`src/rtl/button_pkg.sv`:
```
// Shared types and default timing constants for the pushbutton input blocks.
package button_pkg;

  typedef enum logic [1:0] {
    IDLE         = 2'd0,
    PRESS_WAIT   = 2'd1,
    PRESSED      = 2'd2,
    RELEASE_WAIT = 2'd3
  } state_t;

  // 10 ms debounce and 1 s long press at a 100 MHz clock.
  localparam int unsigned DEBOUNCE_CYCLES_DEF   = 1_000_000;
  localparam int unsigned LONG_PRESS_CYCLES_DEF = 100_000_000;

endpackage

```
`src/rtl/button_debounce_if.sv`:
```
// Signal bundle between a raw pushbutton source and the debouncer.
interface button_debounce_if;
  import button_pkg::*;

  // btn_in carries no valid/ready: it is sampled every cycle. Every *_pulse
  // output is a single-cycle strobe with no backpressure; state is debug-only.
  logic       btn_in;
  logic       btn_level;
  logic       press_pulse;
  logic       release_pulse;
  logic       long_press_pulse;
  logic [7:0] press_count;
  state_t     state;

  modport master (
    output btn_in,
    input  btn_level, press_pulse, release_pulse, long_press_pulse,
    input  press_count, state
  );

  modport slave (
    input  btn_in,
    output btn_level, press_pulse, release_pulse, long_press_pulse,
    output press_count, state
  );

endinterface

```
`src/rtl/sync_2ff.sv`:
```
// Two-flop synchronizer for a single asynchronous input bit.
module sync_2ff (
  input  logic clk,
  input  logic rst_n,
  input  logic d,
  output logic q
);

  logic meta;

  always_ff @(posedge clk or negedge rst_n) begin
    if (!rst_n) begin
      meta <= 1'b0;
      q    <= 1'b0;
    end else begin
      meta <= d;
      q    <= meta;
    end
  end

endmodule

```
`src/rtl/button_debounce.sv`:
```
// Pushbutton debouncer: press/release/long-press strobes and a press counter.
module button_debounce
  import button_pkg::*;
#(
  parameter int unsigned DEBOUNCE_CYCLES   = DEBOUNCE_CYCLES_DEF,
  parameter int unsigned LONG_PRESS_CYCLES = LONG_PRESS_CYCLES_DEF
) (
  input  logic               clk,
  input  logic               rst_n,
  button_debounce_if.slave   bus
);

  localparam int DW = $clog2(DEBOUNCE_CYCLES + 1);
  localparam int LW = $clog2(LONG_PRESS_CYCLES + 1);

  // The sample that leaves IDLE/PRESSED already counts as the first stable one.
  localparam logic [DW-1:0] DEB_LAST  = DW'(DEBOUNCE_CYCLES - 1);
  localparam logic [LW-1:0] LONG_MAX  = LW'(LONG_PRESS_CYCLES);
  localparam logic [LW-1:0] LONG_LAST = LW'(LONG_PRESS_CYCLES - 1);

  logic          btn_s;
  state_t        state;
  logic [DW-1:0] stab_cnt;
  logic [LW-1:0] long_cnt;
  logic          level_q;
  logic          press_q;
  logic          release_q;
  logic          long_q;
  logic [7:0]    count_q;
  logic          release_done;
  logic          long_run;

  sync_2ff u_sync (
    .clk   (clk),
    .rst_n (rst_n),
    .d     (bus.btn_in),
    .q     (btn_s)
  );

  // The cycle that completes a release ends the press, so the long-press
  // timer stops there and cannot strobe alongside release_pulse.
  assign release_done = (state == RELEASE_WAIT) && !btn_s && (stab_cnt == DEB_LAST);
  assign long_run     = (state == PRESSED) || ((state == RELEASE_WAIT) && !release_done);

  always_ff @(posedge clk or negedge rst_n) begin
    if (!rst_n) begin
      state     <= IDLE;
      stab_cnt  <= '0;
      long_cnt  <= '0;
      level_q   <= 1'b0;
      press_q   <= 1'b0;
      release_q <= 1'b0;
      long_q    <= 1'b0;
      count_q   <= 8'd0;
    end else begin
      press_q   <= 1'b0;
      release_q <= 1'b0;
      long_q    <= 1'b0;

      case (state)
        IDLE: begin
          if (btn_s) begin
            state    <= PRESS_WAIT;
            stab_cnt <= DW'(1);
          end
        end
        PRESS_WAIT: begin
          if (!btn_s) begin
            state    <= IDLE;
            stab_cnt <= '0;
          end else if (stab_cnt == DEB_LAST) begin
            state    <= PRESSED;
            stab_cnt <= '0;
            level_q  <= 1'b1;
            press_q  <= 1'b1;
            count_q  <= count_q + 8'd1;
            long_cnt <= '0;
          end else begin
            stab_cnt <= stab_cnt + 1'b1;
          end
        end
        PRESSED: begin
          if (!btn_s) begin
            state    <= RELEASE_WAIT;
            stab_cnt <= DW'(1);
          end
        end
        RELEASE_WAIT: begin
          if (btn_s) begin
            state    <= PRESSED;
            stab_cnt <= '0;
          end else if (release_done) begin
            state     <= IDLE;
            stab_cnt  <= '0;
            level_q   <= 1'b0;
            release_q <= 1'b1;
          end else begin
            stab_cnt <= stab_cnt + 1'b1;
          end
        end
        default: begin
          state    <= IDLE;
          stab_cnt <= '0;
        end
      endcase

      // Saturating timer: one strobe per press, no wrap.
      if (long_run && (long_cnt != LONG_MAX)) begin
        long_cnt <= long_cnt + 1'b1;
        long_q   <= (long_cnt == LONG_LAST);
      end
    end
  end

  assign bus.btn_level        = level_q;
  assign bus.press_pulse      = press_q;
  assign bus.release_pulse    = release_q;
  assign bus.long_press_pulse = long_q;
  assign bus.press_count      = count_q;
  assign bus.state            = state;

endmodule

```
`src/flat_wrapper.sv`:
```
// flat-port wrapper written by rule: the top's interface ports become plain ports
module button_debounce_flat import button_pkg::*;
#(
  parameter int unsigned DEBOUNCE_CYCLES   = DEBOUNCE_CYCLES_DEF,
  parameter int unsigned LONG_PRESS_CYCLES = LONG_PRESS_CYCLES_DEF
)
  (clk, rst_n, bus_btn_in, bus_btn_level, bus_press_pulse, bus_release_pulse, bus_long_press_pulse, bus_press_count, bus_state);
  button_debounce_if bus_i ();
  input  logic clk;
  input  logic rst_n;
  input wire logic [$bits(bus_i.btn_in)-1:0] bus_btn_in;
  output wire logic [$bits(bus_i.btn_level)-1:0] bus_btn_level;
  output wire logic [$bits(bus_i.press_pulse)-1:0] bus_press_pulse;
  output wire logic [$bits(bus_i.release_pulse)-1:0] bus_release_pulse;
  output wire logic [$bits(bus_i.long_press_pulse)-1:0] bus_long_press_pulse;
  output wire logic [$bits(bus_i.press_count)-1:0] bus_press_count;
  output wire logic [$bits(bus_i.state)-1:0] bus_state;
  assign bus_i.btn_in = bus_btn_in;
  assign bus_btn_level = bus_i.btn_level;
  assign bus_press_pulse = bus_i.press_pulse;
  assign bus_release_pulse = bus_i.release_pulse;
  assign bus_long_press_pulse = bus_i.long_press_pulse;
  assign bus_press_count = bus_i.press_count;
  assign bus_state = bus_i.state;
  button_debounce #(.DEBOUNCE_CYCLES(DEBOUNCE_CYCLES), .LONG_PRESS_CYCLES(LONG_PRESS_CYCLES)) u_core (.clk(clk), .rst_n(rst_n), .bus(bus_i));
endmodule
```
`config.mk`:
```
export PLATFORM = asap7
export DESIGN_NAME = button_debounce_flat
export DESIGN_NICKNAME = d
export VERILOG_FILES = /design/src/rtl/button_pkg.sv /design/src/rtl/button_debounce_if.sv /design/src/rtl/sync_2ff.sv /design/src/rtl/button_debounce.sv /design/src/flat_wrapper.sv
export SDC_FILE = /design/constraint.sdc
export NUM_CORES = 1
export LEC_CHECK = 0
export BUFFER_PORTS_ARGS = -buffer_cell BUFx2_ASAP7_75t_R
export CORE_ASPECT_RATIO = 0.75
export CORE_UTILIZATION = 60
export CORNER = BC
export DETAILED_ROUTE_END_ITERATION = 16
export HOLD_SLACK_MARGIN = 12.0
export PLACE_DENSITY = 0.86
export SETUP_SLACK_MARGIN = 50.0
export SYNTH_ARGS = -nofsm -noshare
export SYNTH_HDL_FRONTEND = slang
export SYNTH_HIERARCHICAL = 1
export SYNTH_MINIMUM_KEEP_SIZE = 0
export SYNTH_SLANG_ARGS = --single-unit
export TNS_END_PERCENT = 10
```
`constraint.sdc`:
```
# times in ps, capacitances in fF
create_clock -name clk -period 300 [get_ports clk]
set_input_delay 60 -clock clk [delete_from_list [all_inputs] [get_ports clk]]
set_output_delay 60 -clock clk [all_outputs]
set_load 2 [all_outputs]
```
==> flow_metrics.py, run 1 <==
metrics = {
    "hold_path": {
        "hp-class": "in -> reg",
        "worstHoldPathCells": 2,
        "hp-start": "bus_btn_in",
        "holdPathEnd": "u_core/u_sync/meta",
    },
    "power_and_ir_drop": {
        "p_leak_nw": 32.06,
        "seqPwrFrac": 0.379,
        "clock_power_share": 0.526,
        "p_int_w": 0.0003361,
        "combPwrFrac": 0.095,
        "p_sw_w": 0.0001558,
        "swShare": 0.3168,
        "vdd_drop_max_v": 0.005579,
        "power_density_nw_per_um2": 7770,
    },
    "floorplanning": {
        "io-pin-count": 17,
        "die_w_um": 12.99,
        "die-area_sq_um": 133.0,
        "core_area_sq_um": 88.35,
        "die_h_um": 10.24,
        "start_util": 0.6147,
        "num_rows": 30,
    },
    "synth": {
        "synth_ff_type": "DFFASRHQNx1",
        "synth.most_common_cell": "DFFASRHQNx1",
        "synth-simple-area-share": 0.2644,
        "syn_inst": 386,
        "yosysTopAreaCell": "DFFASRHQNx1",
        "async_reset_ff_frac": 1.000,
        "synthAdderAreaFrac": 0,
        "synth_xor_area_frac": 0.02362,
        "seq_area_frac_synth": 0.4397,
        "synth-seq-cells": 63,
        "ys_warn_count": 34,
        "ys_top_cells_by_area": "DFFASRHQNx1, OR3x1, INVx1",
        "synthTopCellsByCount": "DFFASRHQNx1, INVx1, OR3x1",
        "synth_top_area_share": 0.4397,
        "synth_area_sq_um": 54.31,
        "syn-mean-instance-area_sq_um": 0.1407,
        "netlist-cell-type-count": 38,
        "synth_comb_area_leader": "simple AND/OR/NAND/NOR gates",
        "synth-compound-area-share": 0.1954,
    },
    "critical_path": {
        "cp.arrival_ps": 301,
        "worstReg2RegStart": "u_core/stab_cnt[0]",
        "setup.worst_path.start_class": "flip-flop",
        "crit_path_cell_trace": "OR5x2, OR5x1, OR5x1, AND3x4, BUFx4f, AND4x1, AO221x1",
        "critical_path.top_delay_family": "simple AND/OR/NAND/NOR gates",
        "r2r_cells": 7,
        "critPathBufInv": 1,
        "reg2reg_slack_ps": 42,
        "worst_path_max_delay_cell": "DFFASRHQNx1",
        "crit_fanout": 9,
        "setup.worst_path.class": "reg -> reg",
        "cp_common_cell": "OR5x1",
        "required_ps": 343,
        "cpPeakStageDelay_ps": 50,
        "worst_r2r_endpoint": "u_core/long_cnt[21]",
        "worstSetupEndpointType": "flip-flop",
    },
    "sta": {
        "hold_slack_ps": 23.10,
        "finalClockSkew_ps": 3.166,
        "drv_slew": 0,
        "period_needed_ps": 257.9,
        "worstMarginPinSlew_ps": 98.84,
        "max-slew-margin-rel": 0.6911,
        "hold_viol_final": 0,
        "rsz0062_at_grt": "true",
        "setup_tns_ps": 0,
        "clock.fmax_mhz": 3878,
        "setup_violations": 0,
        "fin_crit_sh": 0.8595,
    },
    "placed_design": {
        "port_buffers": 16,
        "gp_congestion": 0.5808,
        "dpl.hpwl_um": 713.8,
    },
    "final_layout": {
        "drive_gt1_frac": 0.2561,
        "layout.nets": 490,
        "regArea_sq_um": 23.88,
        "diodes": 0,
        "fillers": 419,
        "syn2layout_area_growth_pct": 16.59,
        "multi_input_area_sq_um": 26.86,
        "fin_util": 0.7167,
    },
    "clock_tree": {
        "path_clk_slew_ps": 16,
        "clock_sinks": 63,
        "clock_tree.buffer_depth": 2,
        "h-tree-depth": 3,
        "numCtsBuffers": 9,
        "cts_tree": "built",
        "clk_latency_ps": 47,
        "root_buffer": "BUFx4",
    },
    "route": {
        "dr_wl_m3_um": 519,
        "ant_nets": 0,
        "avgRoutedWirePerCell_um": 1.888,
        "wl_m2_um": 351,
        "totalWireLength_um": 1042,
        "drcViolationCount": 0,
        "detail_route.iter0.violations": 106,
        "vias": 4093,
        "firstDrtPassIters": 6,
        "wl_m4_um": 155,
        "viasPerCell": 7.415,
    },
    "global_routing": {
        "grt_pass1_wl_um": 1696,
        "gr-usage-all-layers": 0.1004,
        "grt-ovfl-total": 0,
        "grt_max_degree": 36,
        "grt_pass1_vias": 3603,
    },
    "run": {
        "maxCapViolCount": 0,
    },
    "outcome": {
        "status": "completed",
    },
}
==> worst max path at each step <==
stage | from | to | slack [ps] | cells past startpoint
2_1_floorplan | u_core/stab_cnt[2] | u_core/long_cnt[13] | 29 | 8
3_3_place_gp | u_core/stab_cnt[4] | u_core/long_cnt[23] | 29 | 6
3_5_place_dp | u_core/stab_cnt[4] | u_core/long_cnt[26] | 25 | 6
4_1_cts | u_core/stab_cnt[0] | u_core/long_cnt[4] | 43 | 6
5_1_grt | u_core/stab_cnt[0] | u_core/long_cnt[13] | 39 | 6
6_report | u_core/stab_cnt[0] | u_core/long_cnt[21] | 42 | 7
==> cells by family after synthesis <==
group / count (synthesis)
AND/OR/NAND/NOR: 149
AO/OA/AOI/OAI: 91
buffers and inverters: 73
flip-flops: 63
XOR/XNOR: 8
other: 2
==> cell usage in the layout, fill, tap and decap left out, types with 2 or more instances in the layout <==
master,n
AND2x2,10
AND3x1,14
AND4x1,8
AND5x1,4
AO21x1,26
AO221x1,4
AO221x2,9
AO32x1,6
AOI21x1,6
AOI22x1,2
BUFx12,2
BUFx2,18
BUFx3,19
BUFx4,9
BUFx4f,2
BUFx6f,3
DFFASRHQNx1,63
INVx1,54
INVx3,5
NAND2x1,13
NAND3x1,2
NOR2x1,26
NOR3x1,4
OA211x2,3
OA21x2,16
OA22x2,2
OA31x2,3
OAI21x1,16
OR2x2,9
OR3x1,30
OR4x1,15
OR4x2,2
OR5x1,9
TIEHIx1,63
XNOR2x2,7
==> flip-flops by register name, indices dropped and copies added (netlist names), 2 cells and up <==
register / flops
u_core/bus.state: 2
u_core/bus.press_count: 8
u_core/long_cnt: 27
u_core/stab_cnt: 20
==> final cells by class <==
class	count	area share
tie	63	0.04352
timing repair buffer	42	0.05756
multi-input combinational	251	0.4241
clock inverter	4	0.004835
inverter	57	0.04053
clock buffer	12	0.02464
tap	60	0.02763
sequential	63	0.3772
==> what timing repair did <==
action                                 4_1_cts  5_1_grt
setup endpoints to repair                   35       30
pin swaps                                    8        2
setup buffers                               10        6
cloned                                       4        0
endpoints found under the hold margin        1        0
resized for setup                            5        0
hold buffers                                 1        0
==> power groups by stage <==
stage	clock network (W)	registers [W]	logic, W
2_1_floorplan	0	0.000194	0.0000295
3_5_place_dp	0	0.000192	0.0000449
5_1_grt	0.000270	0.000187	0.0000495
3_3_place_gp	0	0.000192	0.0000442
4_1_cts	0.000260	0.000186	0.0000462
6_report	0.000259	0.000186	0.0000468
==> per-stage QoR <==
stage	setup WS (ps)	power, W	cell area [sq um]	std cells
detailed placement	24.87	0.0002367	59.19	515
CTS	43.31	0.0004930	62.80	546
global route	38.90	0.0005062	63.32	552
global placement	29.16	0.0002358	59.19	515
finish	42.14	0.0004920	63.32	552
floorplan	28.55	0.0002233	56.98	447
==> metal layers <==
metal / GRT usage / vias up / part of all wire
M7: 0 / - / 0
M4: 0.03160 / 19 / 0.15
M5: 0.02236 / 0 / 0.015
M2: 0.2377 / 2185 / 0.34
M1: - / 1514 / -
M3: 0.1996 / 375 / 0.50
M6: 0 / 0 / 0
(Power assumes the default switching activity.)
==> inputs of run 2 (changes only) <==
SYNTH_HIERARCHICAL = unset   (was 1)
SYNTH_MINIMUM_KEEP_SIZE = unset   (was 0)
==> run 2 against run 1 <==
Sequential share of layout area rose by 3.4 points. Synthesized cell count fell by 13%. Design area fell by 8.2%. Non-clock buffer count fell by 3. Register-to-register slack improved by 6 ps. Sequential cell count did not move. Routed wire length fell by 14%. Synthesized area fell by 8.5%. Clock power fell by 16%. Die area fell by 7.0%.
==> flow_metrics.py, run 2 <==
metrics = {
    "outcome": {
        "status": "completed",
    },
    "route": {
        "vias": 3531,
        "dr_wl_m3_um": 446,
        "avgRoutedWirePerCell_um": 1.805,
        "drcViolationCount": 0,
        "detail_route.iter0.violations": 82,
        "firstDrtPassIters": 4,
        "totalWireLength_um": 897,
        "viasPerCell": 7.105,
        "ant_nets": 0,
        "top_layer": "M5",
        "wl_m4_um": 100,
        "wl_m2_um": 336,
    },
    "synth": {
        "synthAdderAreaFrac": 0,
        "synth-seq-cells": 63,
        "netlist-cell-type-count": 31,
        "ys_top_cells_by_area": "DFFASRHQNx1, OR4x1, INVx1",
        "syn-mean-instance-area_sq_um": 0.1483,
        "seq_area_frac_synth": 0.4806,
        "synth_top_area_share": 0.4806,
        "synth-simple-area-share": 0.2617,
        "synth.most_common_cell": "DFFASRHQNx1",
        "synth_comb_area_leader": "simple AND/OR/NAND/NOR gates",
        "async_reset_ff_frac": 1.000,
        "synth_area_sq_um": 49.69,
        "synth_xor_area_frac": 0.03932,
        "ys_warn_count": 1,
        "synth-compound-area-share": 0.1631,
        "synth_ff_type": "DFFASRHQNx1",
        "yosysTopAreaCell": "DFFASRHQNx1",
        "syn_inst": 335,
        "synthTopCellsByCount": "DFFASRHQNx1, INVx1, OR4x1",
    },
    "clock_tree": {
        "root_buffer": "BUFx2",
        "numCtsBuffers": 9,
        "clock_tree.buffer_depth": 2,
        "h-tree-depth": 3,
        "path_clk_slew_ps": 25,
        "clk_latency_ps": 46,
        "clock_sinks": 63,
        "cts_tree": "built",
    },
    "critical_path": {
        "worstSetupEndpointType": "flip-flop",
        "setup.worst_path.class": "reg -> reg",
        "worst_path_max_delay_cell": "DFFASRHQNx1",
        "required_ps": 341,
        "cpPeakStageDelay_ps": 54,
        "crit_path_cell_trace": "OR4x2, NOR3x1, AND5x1, NOR3x1, BUFx6f, OA211x2, AO221x1",
        "setup.worst_path.start_class": "flip-flop",
        "crit_fanout": 35,
        "cp.arrival_ps": 293,
        "cp_common_cell": "NOR3x1",
    },
    "floorplanning": {
        "start_util": 0.6274,
        "core_area_sq_um": 79.20,
        "die_w_um": 12.51,
        "die_h_um": 9.881,
        "num_rows": 28,
        "die-area_sq_um": 123.6,
        "io-pin-count": 17,
    },
    "power_and_ir_drop": {
        "power_density_nw_per_um2": 7483,
        "p_leak_nw": 28.83,
        "vdd_drop_max_v": 0.003583,
    },
    "sta": {
        "setup_tns_ps": 0,
        "period_needed_ps": 252.1,
        "setup_violations": 0,
        "hold_viol_final": 0,
        "setup_ws_ps": 47.93,
        "clock.fmax_mhz": 3967,
        "max-slew-margin-rel": 0.3122,
        "finalClockSkew_ps": 4.553,
        "rsz0062_at_grt": "true",
        "drv_slew": 0,
        "fin_crit_sh": 0.8402,
        "worstMarginPinSlew_ps": 220.1,
    },
    "final_layout": {
        "diodes": 0,
        "fillers": 367,
        "fin_util": 0.7338,
        "drive_gt1_frac": 0.2630,
        "final_cell_mix": "DFFASRHQNx1, TIEHIx1, INVx1",
        "top_register": "u_core.long_cnt",
        "design_area_sq_um": 58.12,
        "syn2layout_area_growth_pct": 16.96,
        "layout.nets": 439,
        "largest_register_ffs": 27,
    },
    "placed_design": {
        "placed_area_sq_um": 54.88,
        "dpl.hpwl_um": 607,
        "dp_slack_ps": 41.09,
        "gp_congestion": 0.5363,
        "port_buffers": 16,
    },
    "global_routing": {
        "grt_pass1_vias": 3130,
        "grt_pass1_wl_um": 1468,
        "grt_max_degree": 64,
        "grt-ovfl-total": 0,
        "gr-usage-all-layers": 0.09103,
    },
    "hold_path": {
        "hp-class": "in -> reg",
    },
    "run": {
        "maxCapViolCount": 0,
    },
}
run 2: changes by cell type after synthesis, sizes merged, moves of 4 or more:
| cell | change |
|---|---|
| OR5 | -6 |
| XOR2 | +4 |
| AND3 | +4 |
| NOR2 | -9 |
| AO21 | -16 |
| OR3 | -12 |
| OR4 | +4 |
| AOI22 | +4 |
| INV | -14 |
| BUF | -5 |
| AND2 | +8 |
run 2: what timing repair did:
item,in CTS,in global routing
resized for setup,2,1
gates cloned,0,0
hold endpoints to repair,1,0
setup buffers,10,7
pin swaps,0,4
hold buffers,1,0
setup endpoints to repair,31,23
run 2: report_power, final:
| group | switching (W) | internal (W) | total [W] |
|---|---|---|---|
| registers | 0.00000310 | 0.000179 | 0.000182 |
| logic | 0.0000235 | 0.0000121 | 0.0000356 |
| clock network | 0.000114 | 0.000104 | 0.000218 |
| total | 0.000140 | 0.000294 | 0.000435 |
run 2: metal layers:
| layer | global-route usage | vias up |
|---|---|---|
| M7 | 0 | - |
| M3 | 0.1749 | 259 |
| M5 | 0.02116 | 0 |
| M6 | 0 | 0 |
| M4 | 0.02735 | 24 |
| M2 | 0.2242 | 1929 |
| M1 | - | 1319 |
run 2: logic make-up after synthesis:
family,after synthesis
other,1
buffers and inverters,54
AO/OA/AOI/OAI,67
flip-flops,63
XOR/XNOR,12
AND/OR/NAND/NOR,138
run 2: layout make-up:
| type | count | area, sq um | share of cell area |
|---|---|---|---|
| clock buffer | 14 | 1.385 | 0.02383 |
| clock inverter | 2 | 0.1458 | 0.002509 |
| inverter | 43 | 1.881 | 0.03236 |
| multi-input combinational | 217 | 23.18 | 0.3989 |
| sequential | 63 | 23.88 | 0.4109 |
| tap | 56 | 1.633 | 0.02810 |
| tie | 63 | 2.756 | 0.04742 |
| timing repair buffer | 39 | 3.251 | 0.05595 |
run 2: path summary, 6_finish.rpt:
kind | end | cells past startpoint | startpoint | slack, ps
hold reg to reg | u_core.u_sync.q | 1 | u_core.u_sync.meta | 29
min in group asynchronous | u_core.bus.press_count[5] | 1 | rst_n | 46
max in group asynchronous | u_core.long_cnt[12] | 1 | rst_n | 199
setup / recovery | u_core.long_cnt[11] | 7 | u_core.stab_cnt[1] | 48
setup reg to reg | u_core.long_cnt[11] | 7 | u_core.stab_cnt[1] | 48
hold / removal | u_core.u_sync.meta | 2 | bus_btn_in | 24
run 2: worst max-delay path: cells and delay by family (launching register included):
family | cells | cell delay [ps]
AO/OA/AOI/OAI | 2 | 55
AND/OR/NAND/NOR | 4 | 110
flip-flops | 1 | 54
buffers and inverters | 1 | 23
run 2: stage by stage:
stage	hold WS [ps]	total power (W)	instances
2_1_floorplan	30.83	0.0002102	397
3_3_place_gp	31.01	0.0002179	463
4_1_cts	23.21	0.0004322	490
6_report	24.12	0.0004349	497
3_5_place_dp	32.35	0.0002183	463
5_1_grt	20.68	0.0004471	497
